## config.mk

```make
export PLATFORM = ihp-sg13g2
export DESIGN_NAME = chan_threshold_detector
export DESIGN_NICKNAME = d
export VERILOG_FILES = /design/src/rtl/thrdet_pkg.sv /design/src/rtl/thrdet_chan_state.sv /design/src/rtl/chan_threshold_detector.sv
export SDC_FILE = /design/constraint.sdc
export NUM_CORES = 1
export LEC_CHECK = 0
export BUFFER_PORTS_ARGS = -buffer_cell sg13g2_buf_2
export CAP_MARGIN = 0
export CORE_MARGIN = 24
export CORE_UTILIZATION = 53
export DETAILED_ROUTE_END_ITERATION = 7
export PLACE_DENSITY = 0.75
export SYNTH_ARGS = -nofsm -noshare
export SYNTH_HDL_FRONTEND = slang
export SYNTH_SLANG_ARGS = --single-unit
```

## constraint.sdc

```tcl
create_clock -name clk -period 1.8 [get_ports clk]
set_input_delay 0.18 -clock clk [delete_from_list [all_inputs] [get_ports clk]]
set_output_delay 0.18 -clock clk [all_outputs]
set_load 0.01 [all_outputs]
```

## src/rtl/thrdet_pkg.sv

```systemverilog
// Shared constants and helpers for the channel threshold detector.
// THRDET_BIPOLAR_EN (optional) enables positive-crossing detection in the top level.
package thrdet_pkg;

  localparam int   TIMESTAMP_W = 32;
  localparam logic POL_NEG     = 1'b0;
  localparam logic POL_POS     = 1'b1;

  // Negation that cannot overflow: the most negative value maps to the most positive.
  function automatic logic signed [15:0] sat_neg(input logic signed [15:0] v);
    if (v == 16'sh8000) begin
      return 16'sh7fff;
    end
    return -v;
  endfunction

endpackage

```

## src/rtl/thrdet_chan_state.sv

```systemverilog
// Per-channel detector state: {armed, armed_pos, refr_cnt} for each channel,
// one combinational read port and one write port, both addressed by channel number.
module thrdet_chan_state #(
  parameter int CHANNELS     = 8,
  parameter int CHANNELS_PW2 = 3,
  parameter int REFRACTORY_W = 8
) (
  input  logic                    clk,
  input  logic                    reset,
  input  logic [CHANNELS_PW2-1:0] rd_idx,
  output logic                    rd_armed,
  output logic                    rd_armed_pos,
  output logic [REFRACTORY_W-1:0] rd_refr,
  input  logic                    wr_en,
  input  logic [CHANNELS_PW2-1:0] wr_idx,
  input  logic                    wr_armed,
  input  logic                    wr_armed_pos,
  input  logic [REFRACTORY_W-1:0] wr_refr
);

  logic                    armed_q     [CHANNELS];
  logic                    armed_d     [CHANNELS];
  logic                    armed_pos_q [CHANNELS];
  logic                    armed_pos_d [CHANNELS];
  logic [REFRACTORY_W-1:0] refr_q      [CHANNELS];
  logic [REFRACTORY_W-1:0] refr_d      [CHANNELS];
  logic [31:0]             rd_idx_ext;
  logic [31:0]             wr_idx_ext;

  // Indices beyond CHANNELS-1 read as all-zero and never write.
  always_comb begin
    rd_idx_ext   = 32'(rd_idx);
    wr_idx_ext   = 32'(wr_idx);
    rd_armed     = 1'b0;
    rd_armed_pos = 1'b0;
    rd_refr      = '0;
    for (int i = 0; i < CHANNELS; i++) begin
      armed_d[i]     = armed_q[i];
      armed_pos_d[i] = armed_pos_q[i];
      refr_d[i]      = refr_q[i];
      if (rd_idx_ext == 32'(i)) begin
        rd_armed     = armed_q[i];
        rd_armed_pos = armed_pos_q[i];
        rd_refr      = refr_q[i];
      end
      if (wr_en && (wr_idx_ext == 32'(i))) begin
        armed_d[i]     = wr_armed;
        armed_pos_d[i] = wr_armed_pos;
        refr_d[i]      = wr_refr;
      end
    end
  end

  always_ff @(posedge clk) begin
    for (int i = 0; i < CHANNELS; i++) begin
      if (reset) begin
        armed_q[i]     <= 1'b0;
        armed_pos_q[i] <= 1'b0;
        refr_q[i]      <= '0;
      end else begin
        armed_q[i]     <= armed_d[i];
        armed_pos_q[i] <= armed_pos_d[i];
        refr_q[i]      <= refr_d[i];
      end
    end
  end

endmodule

```

## src/rtl/chan_threshold_detector.sv

```systemverilog
// Threshold-crossing event detector on a time-multiplexed channel stream, with
// per-channel refractory suppression. Define THRDET_BIPOLAR_EN for positive crossings.
module chan_threshold_detector
  import thrdet_pkg::*;
#(
  parameter int CHANNELS     = 8,
  parameter int CHANNELS_PW2 = 3,
  parameter int REFRACTORY_W = 8
) (
  input  logic                    clk,
  input  logic                    reset,
  input  logic [15:0]             chan_in_sample,
  input  logic [CHANNELS_PW2-1:0] chan_in_num,
  input  logic                    chan_in_valid,
  output logic                    chan_in_read,
  input  logic [15:0]             threshold,
  input  logic [REFRACTORY_W-1:0] refractory,
  output logic [CHANNELS_PW2-1:0] event_chan,
  output logic [TIMESTAMP_W-1:0]  event_time,
  output logic [15:0]             event_sample,
  output logic                    event_polarity,
  output logic                    event_valid,
  input  logic                    event_read
);

  // Handshake: a word transfers when chan_in_valid && chan_in_read; an event is
  // taken when event_valid && event_read. Input stalls only while an untaken event is held.

  logic                    st_armed, st_armed_pos;
  logic [REFRACTORY_W-1:0] st_refr;
  logic                    nx_armed, nx_armed_pos;
  logic [REFRACTORY_W-1:0] nx_refr;
  logic                    xfer, in_range, wr_en, refr_idle;
  logic                    neg_trig, pos_trig, trig;
  logic [31:0]             num_ext;
  logic signed [15:0]      smp, thr;
`ifdef THRDET_BIPOLAR_EN
  logic signed [15:0]      pos_lvl;
`endif

  logic                    event_valid_q, event_valid_d;
  logic [CHANNELS_PW2-1:0] event_chan_q, event_chan_d;
  logic [TIMESTAMP_W-1:0]  event_time_q, event_time_d;
  logic [15:0]             event_sample_q, event_sample_d;
  logic                    event_polarity_q, event_polarity_d;
  logic [TIMESTAMP_W-1:0]  frame_cnt_q, frame_cnt_d;

  thrdet_chan_state #(
    .CHANNELS     (CHANNELS),
    .CHANNELS_PW2 (CHANNELS_PW2),
    .REFRACTORY_W (REFRACTORY_W)
  ) u_state (
    .clk          (clk),
    .reset        (reset),
    .rd_idx       (chan_in_num),
    .rd_armed     (st_armed),
    .rd_armed_pos (st_armed_pos),
    .rd_refr      (st_refr),
    .wr_en        (wr_en),
    .wr_idx       (chan_in_num),
    .wr_armed     (nx_armed),
    .wr_armed_pos (nx_armed_pos),
    .wr_refr      (nx_refr)
  );

  always_comb begin
    chan_in_read = !event_valid_q || event_read;
    xfer         = chan_in_valid && chan_in_read;
    num_ext      = 32'(chan_in_num);
    in_range     = num_ext < 32'(CHANNELS);
    wr_en        = xfer && in_range;
    smp          = chan_in_sample;
    thr          = threshold;
    refr_idle    = (st_refr == '0);

    neg_trig = st_armed && refr_idle && (smp <= thr);
`ifdef THRDET_BIPOLAR_EN
    pos_lvl      = sat_neg(thr);
    pos_trig     = !neg_trig && st_armed_pos && refr_idle && (smp >= pos_lvl);
    nx_armed_pos = (smp < pos_lvl);
`else
    // Positive detection compiled out: armed_pos keeps its reset value.
    pos_trig     = 1'b0;
    nx_armed_pos = st_armed_pos;
`endif
    trig     = neg_trig || pos_trig;
    nx_armed = (smp > thr);

    if (trig) begin
      nx_refr = refractory;
    end else if (!refr_idle) begin
      nx_refr = st_refr - REFRACTORY_W'(1);
    end else begin
      nx_refr = st_refr;
    end

    event_valid_d    = event_valid_q;
    event_chan_d     = event_chan_q;
    event_time_d     = event_time_q;
    event_sample_d   = event_sample_q;
    event_polarity_d = event_polarity_q;
    // A new event replaces one being taken this cycle, so nothing is dropped.
    if (wr_en && trig) begin
      event_valid_d    = 1'b1;
      event_chan_d     = chan_in_num;
      event_time_d     = frame_cnt_q;
      event_sample_d   = chan_in_sample;
      event_polarity_d = neg_trig ? POL_NEG : POL_POS;
    end else if (event_read) begin
      event_valid_d    = 1'b0;
    end

    frame_cnt_d = frame_cnt_q;
    if (wr_en && (num_ext == 32'(CHANNELS - 1))) begin
      frame_cnt_d = frame_cnt_q + 32'd1;
    end
  end

  always_ff @(posedge clk) begin
    if (reset) begin
      event_valid_q    <= 1'b0;
      event_chan_q     <= '0;
      event_time_q     <= '0;
      event_sample_q   <= '0;
      event_polarity_q <= 1'b0;
      frame_cnt_q      <= '0;
    end else begin
      event_valid_q    <= event_valid_d;
      event_chan_q     <= event_chan_d;
      event_time_q     <= event_time_d;
      event_sample_q   <= event_sample_d;
      event_polarity_q <= event_polarity_d;
      frame_cnt_q      <= frame_cnt_d;
    end
  end

  assign event_valid    = event_valid_q;
  assign event_chan     = event_chan_q;
  assign event_time     = event_time_q;
  assign event_sample   = event_sample_q;
  assign event_polarity = event_polarity_q;

endmodule

```

## ihp-sg13g2_excerpts/config.mk

```make
# From ihp-sg13g2/config.mk (excerpt)
# The design's config.mk overrides what is set with ?=.
export DONT_USE_CELLS += \
sg13g2_lgcp_1 \
sg13g2_sighold \
sg13g2_slgcp_1 \
sg13g2_dfrbp_2
export IO_PLACER_V ?= Metal2
export IO_PLACER_H ?= Metal3
export MIN_ROUTING_LAYER    ?= Metal2
export MAX_ROUTING_LAYER    ?= Metal5
```

## ihp-sg13g2_excerpts/tech.lef

```lef
# From ihp-sg13g2/lef/sg13g2_tech.lef (excerpt)
LAYER Metal2
  TYPE ROUTING ;
  DIRECTION VERTICAL ;
  PITCH 0.48 ;
  WIDTH 0.20 ;
END Metal2
LAYER Metal3
  TYPE ROUTING ;
  DIRECTION HORIZONTAL ;
  PITCH 0.42 ;
  WIDTH 0.20 ;
END Metal3
LAYER Metal4
  TYPE ROUTING ;
  DIRECTION VERTICAL ;
  PITCH 0.48 ;
  WIDTH 0.20 ;
END Metal4
LAYER Metal5
  TYPE ROUTING ;
  DIRECTION HORIZONTAL ;
  PITCH 0.42 ;
  WIDTH 0.20 ;
END Metal5
# From ihp-sg13g2/lef/sg13g2_stdcell.lef (excerpt)
SITE CoreSite
  CLASS CORE ;
  SIZE 0.48 BY 3.78 ;
END CoreSite
```

## ihp-sg13g2_excerpts/setRC.tcl

```tcl
# From ihp-sg13g2/setRC.tcl (excerpt)
# Resistance in kohm and capacitance in pF, per um of wire. Final timing uses extracted values instead.
set_layer_rc -layer Metal2 -resistance 2.53519E-03 -capacitance 1.69121E-04
set_layer_rc -layer Metal3 -resistance 1.54329E-03 -capacitance 1.82832E-04
set_layer_rc -layer Metal4 -resistance 6.31424E-04 -capacitance 1.66454E-04
set_layer_rc -layer Metal5 -resistance 6.84051E-04 -capacitance 8.57431E-05
set_wire_rc -signal -resistance 2.07259E-03 -capacitance 1.73072E-04
set_wire_rc -clock -resistance 2.48603E-03 -capacitance 1.44812E-04
```

## ihp-sg13g2_excerpts/cells.lib

```liberty
/* Parts of the Liberty data used for synthesis and timing (excerpt, values as in the source). It
   holds, for a selection of cell families, the type with the most total area after synthesis (run
   1). Some cells of the worst setup path after synthesis (run 1) are included. Some of that path's
   arcs have their delay table, in full. Of an arc's conditions, only those that set its delay on
   the path are kept. Further tables are examples, with their first few index points only. Other
   cells, attributes and tables are omitted. */
/* ihp-sg13g2/lib/sg13g2_stdcell_typ_1p20V_25C.lib */
library (sg13g2_stdcell_typ_1p20V_25C) {
  delay_model : table_lookup;
  capacitive_load_unit (1,pf);
  leakage_power_unit : "1pW";
  time_unit : "1ns";
  voltage_unit : "1V";
  nom_temperature : 25;
  nom_voltage : 1.2;
  operating_conditions (sg13g2_stdcell_typ_1p20V_25C) {
    process : 1;
    temperature : 25;
    voltage : 1.2;
  }
  power_lut_template (POWER_7x7ds1) {
    variable_1 : input_transition_time;
    variable_2 : total_output_net_capacitance;
  }
  lu_table_template (TIMING_DELAY_7x7ds1) {
    variable_1 : input_net_transition;
    variable_2 : total_output_net_capacitance;
  }
  power_lut_template (passive_POWER_7x1ds1) {
    variable_1 : input_transition_time;
  }
  cell (sg13g2_a21oi_2) {
    area : 14.5152;
    cell_leakage_power : 228.946;
    pin (Y) {
      direction : "output";
      function : "!((A1*A2)+B1)";
      internal_power () {
        related_pin : "B1";
        rise_power (POWER_7x7ds1) {
          index_1 ("0.0186, 0.0966, 0.174");
          index_2 ("0.001, 0.0468");
          values ( \
            "0.00431505, 0.00530775", \
            "0.00430171, 0.00487837", \
            "0.00475726, 0.00464051" \
          );
        }
      }
    }
    pin (A1) {
      direction : "input";
      capacitance : 0.00581304;
    }
    pin (A2) {
      direction : "input";
      capacitance : 0.00608028;
    }
    pin (B1) {
      direction : "input";
      capacitance : 0.00564011;
    }
  }
  cell (sg13g2_a221oi_1) {
    area : 14.5152;
    pin (Y) {
      direction : "output";
      function : "!((A1*A2)+(B1*B2)+C1)";
      timing () {
        related_pin : "A2";
        timing_sense : negative_unate;
        timing_type : combinational;
        when : "(A1 * !B1 * !B2 * !C1)";
        cell_fall (TIMING_DELAY_7x7ds1) {
          index_1 ("0.0186, 0.0966, 0.174, 0.3294, 0.6408, 1.263, 2.5074");
          index_2 ("0.001, 0.0234, 0.039, 0.0648, 0.108, 0.18, 0.3");
          values ( \
            "0.0552026, 0.155315, 0.220844, 0.327872, 0.505909, 0.801355, 1.29329", \
            "0.0883934, 0.192661, 0.25844, 0.365528, 0.543579, 0.839288, 1.33081", \
            "0.112074, 0.226075, 0.293782, 0.401708, 0.579876, 0.87565, 1.36818", \
            "0.147756, 0.282244, 0.356759, 0.470356, 0.651347, 0.947513, 1.43954", \
            "0.198737, 0.371859, 0.460826, 0.589753, 0.785599, 1.09101, 1.58485", \
            "0.266986, 0.505638, 0.619567, 0.780686, 1.01003, 1.34929, 1.86871", \
            "0.356952, 0.690319, 0.850505, 1.06355, 1.35743, 1.76887, 2.35952" \
          );
        }
      }
    }
    pin (A1) {
      direction : "input";
      capacitance : 0.00296655;
    }
    pin (A2) {
      direction : "input";
      capacitance : 0.00300247;
    }
    pin (B1) {
      direction : "input";
      capacitance : 0.00292453;
    }
    pin (B2) {
      direction : "input";
      capacitance : 0.00302059;
    }
    pin (C1) {
      direction : "input";
      capacitance : 0.0028559;
    }
  }
  cell (sg13g2_dfrbpq_1) {
    area : 48.9888;
    cell_leakage_power : 510.516;
    pin (Q) {
      direction : "output";
      function : "IQ";
    }
    pin (CLK) {
      direction : "input";
      capacitance : 0.00276968;
      internal_power () {
        rise_power (passive_POWER_7x1ds1) {
          index_1 ("0.0186, 0.0966, 0.174");
          values ( \
            "0.0110468, 0.0106605, 0.0106869" \
          );
        }
      }
    }
    pin (D) {
      direction : "input";
      capacitance : 0.00141962;
    }
    pin (RESET_B) {
      direction : "input";
      capacitance : 0.00508666;
    }
    ff (IQ,IQN) {
      clear : "RESET_B'";
      clocked_on : "CLK";
      next_state : "D";
    }
  }
  cell (sg13g2_mux2_1) {
    area : 18.144;
    cell_leakage_power : 246.339;
    pin (X) {
      direction : "output";
      function : "(!S*A0)+(S*A1)";
      timing () {
        related_pin : "A0";
        timing_sense : positive_unate;
        timing_type : combinational;
        cell_fall (TIMING_DELAY_7x7ds1) {
          index_1 ("0.0186, 0.0966, 0.174, 0.3294, 0.6408, 1.263, 2.5074");
          index_2 ("0.001, 0.0234, 0.039, 0.0648, 0.108, 0.18, 0.3");
          values ( \
            "0.0971854, 0.171616, 0.209093, 0.267538, 0.363944, 0.523848, 0.790087", \
            "0.128783, 0.204304, 0.241968, 0.300432, 0.396833, 0.557041, 0.823281", \
            "0.152721, 0.23051, 0.268471, 0.327405, 0.423886, 0.583899, 0.850116", \
            "0.188436, 0.271403, 0.310242, 0.369712, 0.466601, 0.626813, 0.893201", \
            "0.238917, 0.332161, 0.371955, 0.432103, 0.529344, 0.689808, 0.956511", \
            "0.307178, 0.415934, 0.45792, 0.520382, 0.617178, 0.778138, 1.04525", \
            "0.401057, 0.532151, 0.580746, 0.646987, 0.747363, 0.908586, 1.17439" \
          );
        }
      }
    }
    pin (A0) {
      direction : "input";
      capacitance : 0.00278055;
    }
    pin (A1) {
      direction : "input";
      capacitance : 0.00288461;
    }
    pin (S) {
      direction : "input";
      capacitance : 0.00505031;
    }
  }
  cell (sg13g2_nand2b_1) {
    area : 9.072;
    cell_leakage_power : 128.618;
    pin (Y) {
      direction : "output";
      function : "!(!A_N*B)";
    }
    pin (A_N) {
      direction : "input";
      capacitance : 0.00224218;
    }
    pin (B) {
      direction : "input";
      capacitance : 0.00302537;
    }
  }
  cell (sg13g2_o21ai_1) {
    area : 9.072;
    cell_leakage_power : 126.64;
    pin (Y) {
      direction : "output";
      function : "!((A1+A2)*B1)";
    }
    pin (A1) {
      direction : "input";
      capacitance : 0.00337155;
    }
    pin (A2) {
      direction : "input";
      capacitance : 0.0033406;
    }
    pin (B1) {
      direction : "input";
      capacitance : 0.00320963;
    }
  }
}
```

======== Cells and area after synthesis (run 1), for the excerpt's cell types ========
instances and area
  cell              count  total area (um^2)
  dfrbpq_1          157    7691.2
  a21oi_2           57     827.4
  nand2b_1          78     707.6
  o21ai_1           72     653.2
  mux2_1            24     435.5
  a221oi_1          8      116.1
  other types (28)  449    4597.5
  all cells         845    15028.5

======== Slew, load and delay along the worst setup path after synthesis (run 1) ========
Ideal clock, no wire load.
launch
  kind .................................... input-to-reg
  arrival at the input port ............... 0.1800 ns
arcs
  cell      pins   edge in and out  slew at the input (ns)  load capacitance (pF)  cell delay (ns)
  buf_8     A->X   rise->rise       0.0000                  0.0366                 0.0607
  mux2_1    S->X   rise->fall       0.0308                  0.0027                 0.1489
  mux2_1    A0->X  fall->fall       0.0347                  0.0030                 0.1102
  a221oi_1  A2->Y  fall->rise       0.0353                  0.0132                 0.2339
  nand4_1   C->Y   rise->fall       0.2320                  0.0133                 0.2413
  or2_1     A->X   fall->fall       0.2062                  0.0117                 0.1813
  a221oi_1  C1->Y  fall->rise       0.0562                  0.0039                 0.0961
  buf_4     A->X   rise->rise       0.1203                  0.0248                 0.1415
  a221oi_1  A2->Y  rise->fall       0.0456                  0.0036                 0.0782
  buf_4     A->X   fall->fall       0.0702                  0.0471                 0.1195
  a21oi_2   A2->Y  fall->rise       0.0510                  0.0014                 0.0637
end of the path
  arrival ................................. 1.6553 ns
  data required time ...................... 1.6777 ns
  slack ................................... 0.0224 ns

==> impl_metrics.env, run 1 <==
export IMPL_power_switching_mw=1.53
export IMPL_dpl_cell_count=1182
export IMPL_dpl_worst_slack_ns=-0.170
export IMPL_final_cells=1244
export IMPL_portBuffers=100
export IMPL_pin_count=101
export IMPL_syn_area_um2=15000
export IMPL_numClockSinks=157
export IMPL_yosys_area_top_type_share_pct=51.2
export IMPL_cp_end_kind="flop"
export IMPL_synth_top_flop_cell="dfrbpq_1"
export IMPL_drcViolationCount=0
export IMPL_postSynthAreaPerCell_um2=17.8
export IMPL_first_pass_iters=4
export IMPL_drv_fanout=1
export IMPL_p_int_mw=7.69
export IMPL_slew_violations=0
export IMPL_root_buffer="buf_8"
export IMPL_yosys_warnings=1
export IMPL_final_util_pct=71.5
export IMPL_rr_worst_depth=10
export IMPL_insertion_delay_ns=0.37
export IMPL_violations="fanout limit"
export IMPL_fillers=1229
export IMPL_regArea_um2=7690
export IMPL_vias=6937
export IMPL_metal3_length_mm=13.6
export IMPL_final_antenna_net_count=0
export IMPL_detail_route_wl_per_cell_um=24.1
export IMPL_min_path_cells=3
export IMPL_synth_distinct_cells=34
export IMPL_cp_start_kind="input port"
export IMPL_grt_pass1_vias=7196
export IMPL_ir_drop_v=0.0101
export IMPL_antenna_found_initial=0
export IMPL_grt_max_degree=17
export IMPL_clockBufferDepth=3
export IMPL_multi_input_area_um2=6390
export IMPL_start_util_pct=55.0
export IMPL_p_comb_share_pct=6.5
export IMPL_die_h_um=216
export IMPL_viasPerCell=5.58
export IMPL_layout_drive_gt1_share_pct=21.5
export IMPL_dpl_instance_area_um2=17900
export IMPL_yosys_area_top_type="dfrbpq_1"
export IMPL_die_area_um2=46800
export IMPL_tightestPinTransition_ns=0.454
export IMPL_cp_max_fo=4
export IMPL_setup_ws_ns=0.0805
export IMPL_gr_total_overflow=0
export IMPL_critPathRequiredTime_ns=2.04
export IMPL_metal4WireLength_um=534
export IMPL_yosys_top_cells_count="dfrbpq_1 (157), nand2b_1 (78), a21oi_1 (76), nand2_1 (75), o21ai_1 (72)"
export IMPL_diodes=0
export IMPL_htreeDepth=5
export IMPL_critPathArrivalTime_ns=1.96
export IMPL_timing_final_crit_share_pct=95.5
export IMPL_area_delta_synth_final_pct=30.0
export IMPL_fmax_mhz=582
export IMPL_ys_seq_area_share_pct=51.2
export IMPL_nNetsFinal=1290
export IMPL_setup_viol=0
export IMPL_taps=0
export IMPL_period_minus_slack_ns=1.72
export IMPL_finalPower_mw=9.22
export IMPL_hold_viol=0
export IMPL_powerDensity_nw_per_um2=472
export IMPL_synth_most_common_cell="dfrbpq_1"
export IMPL_routabilityCongestion=0.571
export IMPL_numCtsBuffers=49
export IMPL_cts_tree="built"
export IMPL_synth_area_leaders="dfrbpq_1 (51%), a21oi_2 (5.5%), nand2b_1 (4.7%)"
export IMPL_fp_dieW_um=216
export IMPL_p_seq_share_pct=52.2
export IMPL_core_area_um2=27300
export IMPL_netSwitchingFraction_pct=16.6
export IMPL_clkPwrFrac_pct=41.3
export IMPL_finClkSkew_ns=0.00618
export IMPL_gr_usage_all_layers_pct=8.41
export IMPL_drt_iter0_drc=366
export IMPL_wirelength_mm=30.0
export IMPL_worstSetupPathType="input port to flop"
export IMPL_synth_seq_cells=157
export IMPL_place_hpwl_mm=23.0
export IMPL_slew_headroom_pct=81.9
export IMPL_min_path_type="input port to flop"
export IMPL_num_rows=43
export IMPL_maxCapViolations=0
export IMPL_outcome="finished, violations left"
export IMPL_netlist_instances=845
export IMPL_drt_metal2_wl_mm=15.9
export IMPL_finalInstanceArea_um2=19500
export IMPL_p_leak_nw=623
export IMPL_grt_pass1_wl_mm=46.8
export IMPL_clk_pin_slew_ns=0.03
-- per-layer routing --
| metal | part of all wire [%] | global-route usage (%) |
|---|---|---|
| Metal5 | 0 | 0 |
| Metal4 | 1.8 | 0.00923 |
| Metal3 | 45 | 13.7 |
| Metal2 | 53 | 20.6 |
-- worst max-delay path, stage by stage --
cell,delay (ns)
dlygate4sd3_1,0.35
buf_2,0.09
nand2b_1,0.08
o21ai_1,0.11
nand2_1,0.08
and4_1,0.10
a221oi_1,0.16
buf_2,0.14
a221oi_1,0.11
buf_2,0.12
a221oi_1,0.21
buf_2,0.18
a21oi_2,0.07
-- flip-flops by register name, indices dropped and copies added (netlist names) --
| name | count |
|---|---|
| event_sample | 16 |
| u_state.refr_q | 64 |
| event_valid | 1 |
| event_chan | 3 |
| frame_cnt_q | 32 |
| event_time | 32 |
| event_polarity | 1 |
| u_state.armed_q | 8 |
-- power by group through the flow --
stage | sequential, mW | combinational (mW) | clock [mW]
final | 4.81 | 0.599 | 3.80
after floorplan | 4.85 | 0.379 | 0
after global placement | 4.85 | 0.561 | 0
after CTS | 4.81 | 0.581 | 3.84
after detailed placement | 4.85 | 0.568 | 0
after global routing | 4.81 | 0.652 | 4.00
-- cell families (layout without fill, tap and decap cells) --
logic type,after synthesis,after routing,share of synthesized area [%]
buf+inv,88,331,6.25
flops,157,157,51.2
compound gates,218,218,15.6
other cells,1,157,0.0483
mux,33,33,5.18
xor+xnor,41,41,3.96
simple gates,307,307,17.8
-- worst paths after layout --
| check | end | startpoint | slack, ns |
|---|---|---|---|
| worst min-delay path | event_sample[2] | chan_in_sample[2] | 0.02 |
| worst max-delay path | u_state.refr_q[1][28] | chan_in_sample[11] | 0.08 |
| worst min register to register | event_polarity | event_polarity | 0.28 |
| worst max register to register | u_state.refr_q[1][28] | u_state.refr_q[1][18] | 0.09 |
-- timing repair --
item | 4_1_cts | 5_1_grt
setup buffers | 0 | 4
hold buffers | 6 | 0
endpoints found under the setup margin | 0 | 69
endpoints found under the hold margin | 6 | 0
gates resized for setup | 0 | 2
-- cells in the final DEF, fill, tap and decap left out, types with 15 or more instances in the layout --
cell / Yosys / final
buf_1: 41 / 100
buf_8: 15 / 58
inv_1: 16 / 19
nand2_1: 75 / 75
o21ai_1: 72 / 72
a21oi_1: 76 / 76
nor2_1: 56 / 55
nand3_1: 19 / 19
mux2_1: 24 / 24
xnor2_1: 27 / 27
buf_2: 3 / 124
buf_16: 0 / 18
nand2b_1: 78 / 78
nor3_1: 20 / 20
nand4_1: 15 / 15
dfrbpq_1: 157 / 157
a21oi_2: 57 / 57
tiehi: 1 / 157
-- cell type report --
type | count | area share (%)
Timing Repair Buffer | 261 | 13.8
Tie cell | 157 | 5.83
Multi-Input combinational cell | 599 | 32.7
Sequential cell | 157 | 39.4
Clock inverter | 3 | 0.0836
Inverter | 18 | 0.520
Clock buffer | 49 | 7.70
-- stage by stage --
stage | hold slack (ns) | TNS [ns]
after global routing | 0.0122 | -0.106
after global placement | 0.273 | -7.08
final | 0.0197 | 0
after floorplan | 0.283 | 0
after detailed placement | 0.276 | -13.00
after CTS | 0.00136 | 0
Note: power is estimated with default switching activity, not from simulation.
==> inputs of run 2 (changes only) <==
REMOVE_ABC_BUFFERS = 1   (was default)
==> impl_metrics.env, run 2 (synthesis gave the netlist of run 1 again) <==
export IMPL_maxCapViolations=0
export IMPL_critPathRequiredTime_ns=2.04
export IMPL_critPathArrivalTime_ns=2.04
export IMPL_r2r_end="event_sample[7]"
export IMPL_period_minus_slack_ns=1.79
export IMPL_worstSetupPathType="input port to flop"
export IMPL_routabilityCongestion=0.567
export IMPL_portBuffers=100
export IMPL_final_common_cell="tiehi"
export IMPL_drt_iter0_drc=385
export IMPL_fillers=1152
export IMPL_grt_max_degree=17
export IMPL_place_hpwl_mm=22.3
export IMPL_cp_end_kind="flop"
export IMPL_fmax_mhz=557
export IMPL_setup_viol=0
export IMPL_cp_max_fo=8
export IMPL_num_rows=43
export IMPL_drv_fanout=1
export IMPL_antenna_found_initial=0
export IMPL_rr_worst_depth=11
export IMPL_p_comb_share_pct=6.6
export IMPL_gr_usage_all_layers_pct=8.32
export IMPL_top_register="u_state.refr_q"
export IMPL_htreeDepth=5
export IMPL_power_switching_mw=1.55
export IMPL_slew_violations=0
export IMPL_die_h_um=216
export IMPL_metal3_length_mm=13.1
export IMPL_diodes=0
export IMPL_gr_total_overflow=0
export IMPL_powerDensity_nw_per_um2=462
export IMPL_grt_pass1_wl_mm=46.3
export IMPL_mostFrequentLayoutCells="tiehi (157), dfrbpq_1 (156), buf_2 (121), buf_1 (85), nand2b_1 (77)"
export IMPL_min_path_cells=3
export IMPL_start_util_pct=55.0
export IMPL_slew_headroom_pct=86.0
export IMPL_vias=7011
export IMPL_die_area_um2=46800
export IMPL_metal4WireLength_um=949
export IMPL_core_area_um2=27300
export IMPL_viasPerCell=5.65
export IMPL_final_antenna_net_count=0
export IMPL_netSwitchingFraction_pct=16.8
export IMPL_numCtsBuffers=49
export IMPL_layout_drive_gt1_share_pct=25.1
export IMPL_setup_tns_ns=0
export IMPL_hold_path_startpoint="event_read"
export IMPL_rsz0062_at_grt="yes"
export IMPL_violations="fanout limit"
export IMPL_area_delta_synth_final_pct=33.4
export IMPL_nNetsFinal=1287
export IMPL_p_leak_nw=616
export IMPL_finClkSkew_ns=0.00729
export IMPL_r2r_slack_ns=0.006
export IMPL_cp_start_kind="input port"
export IMPL_whs_endpoint="event_valid"
export IMPL_min_path_type="input port to flop"
export IMPL_timing_final_crit_share_pct=99.7
export IMPL_final_util_pct=73.4
export IMPL_wirelength_mm=30.9
export IMPL_clockBufferDepth=3
export IMPL_hold_viol=0
export IMPL_clkPwrFrac_pct=41.4
export IMPL_grt_pass1_vias=7158
export IMPL_p_seq_share_pct=52.0
export IMPL_ir_drop_v=0.0125
export IMPL_detail_route_wl_per_cell_um=24.9
export IMPL_drcViolationCount=0
export IMPL_p_int_mw=7.70
export IMPL_tightestPinTransition_ns=0.350
export IMPL_clk_pin_slew_ns=0.02
export IMPL_root_buffer="buf_8"
export IMPL_largest_reg_flops=64
export IMPL_rr_startpoint="u_state.refr_q[1][9]"
export IMPL_numClockSinks=157
export IMPL_regArea_um2=7690
export IMPL_drt_metal2_wl_mm=16.8
export IMPL_multi_input_area_um2=6580
export IMPL_cts_tree="built"
export IMPL_taps=0
export IMPL_first_pass_iters=5
export IMPL_outcome="finished, violations left"
export IMPL_pin_count=101
export IMPL_fp_dieW_um=216
export IMPL_insertion_delay_ns=0.37
## run 2: cell types whose count changed in the layout (fill, tap and decap cells not counted), sizes merged
cell         delta
buf            -14
dlygate4sd3    +11
## run 2: final cells by class
cell class | count | area share, %
multi-input combinational | 599 | 32.8
inverter | 18 | 0.507
clock buffer | 49 | 7.50
clock inverter | 3 | 0.0814
sequential | 157 | 38.4
timing repair buffer | 258 | 15.1
tie | 157 | 5.68
## run 2: how the worst max path moves through the flow
stage	slack, ns	cells after the start	end	startpoint
2_1_floorplan	-0.60	8	event_chan[0]	chan_in_num[2]
3_3_place_gp	-0.16	11	event_time[26]	chan_in_num[2]
3_5_place_dp	-0.19	12	event_time[25]	chan_in_num[2]
4_1_cts	0.02	10	event_time[25]	u_state.refr_q[1][18]
5_1_grt	-0.19	11	event_sample[7]	u_state.refr_q[1][9]
6_report	0.006	12	u_state.refr_q[0][2]	chan_in_sample[13]
## run 2: critical path, stage by stage
cell           delay, ns
dlygate4sd3_1       0.37
buf_2               0.10
xnor2_1             0.13
nand4_1             0.16
nor4_1              0.14
nand2_1             0.10
mux2_2              0.20
a221oi_1            0.17
buf_4               0.16
a22oi_1             0.13
buf_4               0.14
a21oi_2             0.06
## run 2: power groups by stage
| stage | clock network, mW | registers, mW | logic [mW] |
|---|---|---|---|
| global placement | 0 | 4.85 | 0.558 |
| detailed placement | 0 | 4.85 | 0.564 |
| finish | 3.83 | 4.81 | 0.613 |
| CTS | 3.85 | 4.81 | 0.584 |
| floorplan | 0 | 4.85 | 0.297 |
| global route | 4.02 | 4.82 | 0.667 |
## run 2: routing by layer
metal	part of all wire, %	track usage (%)	vias up
Metal5	0	0	-
Metal4	3.1	0.148	0
Metal3	43	13.4	160
Metal2	54	20.4	3172
Metal1	-	-	3679
## run 2: repair_timing
item                                   CTS  global route
setup buffers                            0             7
endpoints found under the hold margin   16             4
hold buffers                            13             4
setup endpoints to repair                0           117
resized for setup                        0            79
## run 2: metrics by stage
step	worst slack, ns	hold WS, ns	power (mW)	instance area, um^2	std cells
floorplan	-0.597	0.233	5.14	15300	931
global placement	-0.155	0.285	5.41	17600	1167
detailed placement	-0.192	0.288	5.42	17600	1167
CTS	0.0228	0.0000175	9.24	19400	1232
global route	-0.186	0.122	9.51	20100	1241
finish	0.00625	0.138	9.26	20100	1241
==> inputs of run 3 (changes only) <==
SETUP_SLACK_MARGIN = 0.3   (was default)
==> impl_metrics.env, run 3 (synthesis gave the netlist of run 1 again) <==
export IMPL_final_antenna_net_count=0
export IMPL_pin_count=101
export IMPL_routabilityCongestion=0.567
export IMPL_fmax_mhz=553
export IMPL_dpl_worst_slack_ns=-0.192
export IMPL_finalPower_mw=9.27
export IMPL_area_delta_synth_final_pct=37.2
export IMPL_violations="fanout limit, setup timing"
export IMPL_final_util_pct=75.5
export IMPL_critPathArrivalTime_ns=2.04
export IMPL_slew_headroom_pct=86.2
export IMPL_r2r_end="event_time[4]"
export IMPL_p_leak_nw=595
export IMPL_powerDensity_nw_per_um2=449
export IMPL_clockBufferDepth=3
export IMPL_htreeDepth=5
export IMPL_numCtsBuffers=49
export IMPL_setup_ws_ns=-0.00749
export IMPL_outcome="finished, violations left"
export IMPL_min_path_type="input port to flop"
export IMPL_finClkSkew_ns=0.00650
export IMPL_first_pass_iters=4
export IMPL_maxCapViolations=0
export IMPL_num_rows=43
export IMPL_multi_input_area_um2=6760
export IMPL_start_util_pct=55.0
export IMPL_grt_pass1_wl_mm=48.1
export IMPL_tightestPinTransition_ns=0.346
export IMPL_worstSetupPathType="flop to flop"
export IMPL_vias=7202
export IMPL_ir_drop_v=0.00955
export IMPL_nNetsFinal=1320
export IMPL_hold_path_startpoint="chan_in_sample[1]"
export IMPL_largest_reg_flops=64
export IMPL_antenna_found_initial=0
export IMPL_cp_end_kind="flop"
export IMPL_core_area_um2=27300
export IMPL_slew_violations=0
export IMPL_cp_start_kind="flop"
export IMPL_regArea_um2=7710
export IMPL_portBuffers=100
export IMPL_timing_final_crit_share_pct=100
export IMPL_r2r_slack_ns=-0.007
export IMPL_grt_max_degree=17
export IMPL_taps=0
export IMPL_die_area_um2=46800
export IMPL_gr_usage_all_layers_pct=8.66
export IMPL_rr_startpoint="u_state.refr_q[1][9]"
export IMPL_cp_max_fo=8
export IMPL_whs_endpoint="event_sample[1]"
export IMPL_root_buffer="buf_8"
export IMPL_top_register="u_state.refr_q"
export IMPL_wirelength_mm=32.0
export IMPL_final_common_cell="tiehi"
export IMPL_fp_dieW_um=216
export IMPL_insertion_delay_ns=0.37
export IMPL_rr_worst_depth=12
export IMPL_fillers=1104
export IMPL_drt_iter0_drc=350
export IMPL_place_hpwl_mm=22.3
export IMPL_rsz0062_at_grt="yes"
export IMPL_mostFrequentLayoutCells="tiehi (157), dfrbpq_1 (148), buf_2 (127), buf_1 (110), a21oi_2 (91)"
export IMPL_min_path_cells=3
export IMPL_drcViolationCount=0
export IMPL_period_minus_slack_ns=1.81
export IMPL_hold_viol=0
export IMPL_gr_total_overflow=0
export IMPL_drv_fanout=1
export IMPL_grt_pass1_vias=7293
export IMPL_viasPerCell=5.65
export IMPL_cts_tree="built"
export IMPL_diodes=0
export IMPL_setup_tns_ns=-0.00749
export IMPL_detail_route_wl_per_cell_um=25.2
export IMPL_critPathRequiredTime_ns=2.04
export IMPL_numClockSinks=157
export IMPL_setup_viol=1
export IMPL_layout_drive_gt1_share_pct=28.6
export IMPL_die_h_um=216
export IMPL_clk_pin_slew_ns=0.03
[run 3: cell types whose count changed in the layout (fill, tap and decap cells not counted), sizes merged]
cell,before,now
dlygate4sd3,17,16
buf,290,324
[run 3: per-stage QoR]
| step | instances | hold WS, ns | cell area (um^2) |
|---|---|---|---|
| 2_1_floorplan | 931 | 0.233 | 15300 |
| 3_3_place_gp | 1167 | 0.285 | 17600 |
| 3_5_place_dp | 1167 | 0.288 | 17600 |
| 4_1_cts | 1253 | 0.00609 | 20000 |
| 5_1_grt | 1274 | 0.00419 | 20600 |
| 6_report | 1274 | 0.0234 | 20600 |
[run 3: per-layer routing]
metal	vias to the layer above	global-route usage, %	wire (um)	share of wire (%)
Metal4	2	0.148	1220	3.8
Metal1	3739	-	-	-
Metal2	3261	21.8	17400	54
Metal3	200	13.6	13400	42
Metal5	-	0	17	0.053
[run 3: worst max path at each step]
stage	from	endpoint	slack, ns
5_1_grt	u_state.refr_q[1][9]	event_time[4]	-0.14
3_5_place_dp	chan_in_num[2]	event_time[25]	-0.19
4_1_cts	u_state.refr_q[1][9]	u_state.refr_q[1][10]	0.07
6_report	u_state.refr_q[1][9]	event_time[4]	-0.007
2_1_floorplan	chan_in_num[2]	event_chan[0]	-0.60
3_3_place_gp	chan_in_num[2]	event_time[26]	-0.16
[run 3: power by group]
| group | total, mW | internal (mW) | switching (mW) |
|---|---|---|---|
| Combinational | 0.626 | 0.273 | 0.353 |
| Sequential | 4.81 | 4.80 | 0.0191 |
| Clock | 3.83 | 2.64 | 1.19 |
| Total | 9.27 | 7.71 | 1.56 |
[run 3: worst max-delay path, cell delays in order, from the launching register on]
cell and delay [ns]:
dfrbpq_2 0.18, mux2_1 0.11, mux2_1 0.12, a221oi_1 0.22, nand4_1 0.16, buf_2 0.11
or4_1 0.21, a21oi_2 0.09, buf_8 0.13, buf_8 0.09, buf_16 0.07, nand2b_2 0.09
a21oi_2 0.07
[run 3: what timing repair did]
action	in CTS	in global routing
pin swaps	57	41
hold buffers	15	1
endpoints found under the setup margin	128	135
gates cloned	0	0
setup buffers	19	20
resized for setup	48	91
endpoints found under the hold margin	18	1
[run 3: layout make-up]
class	count	area share, %
Clock inverter	3	0.0792
Sequential cell	157	37.4
Clock buffer	49	7.29
Inverter	18	0.493
Tie cell	157	5.53
Timing Repair Buffer	291	16.4
Multi-Input combinational cell	599	32.8
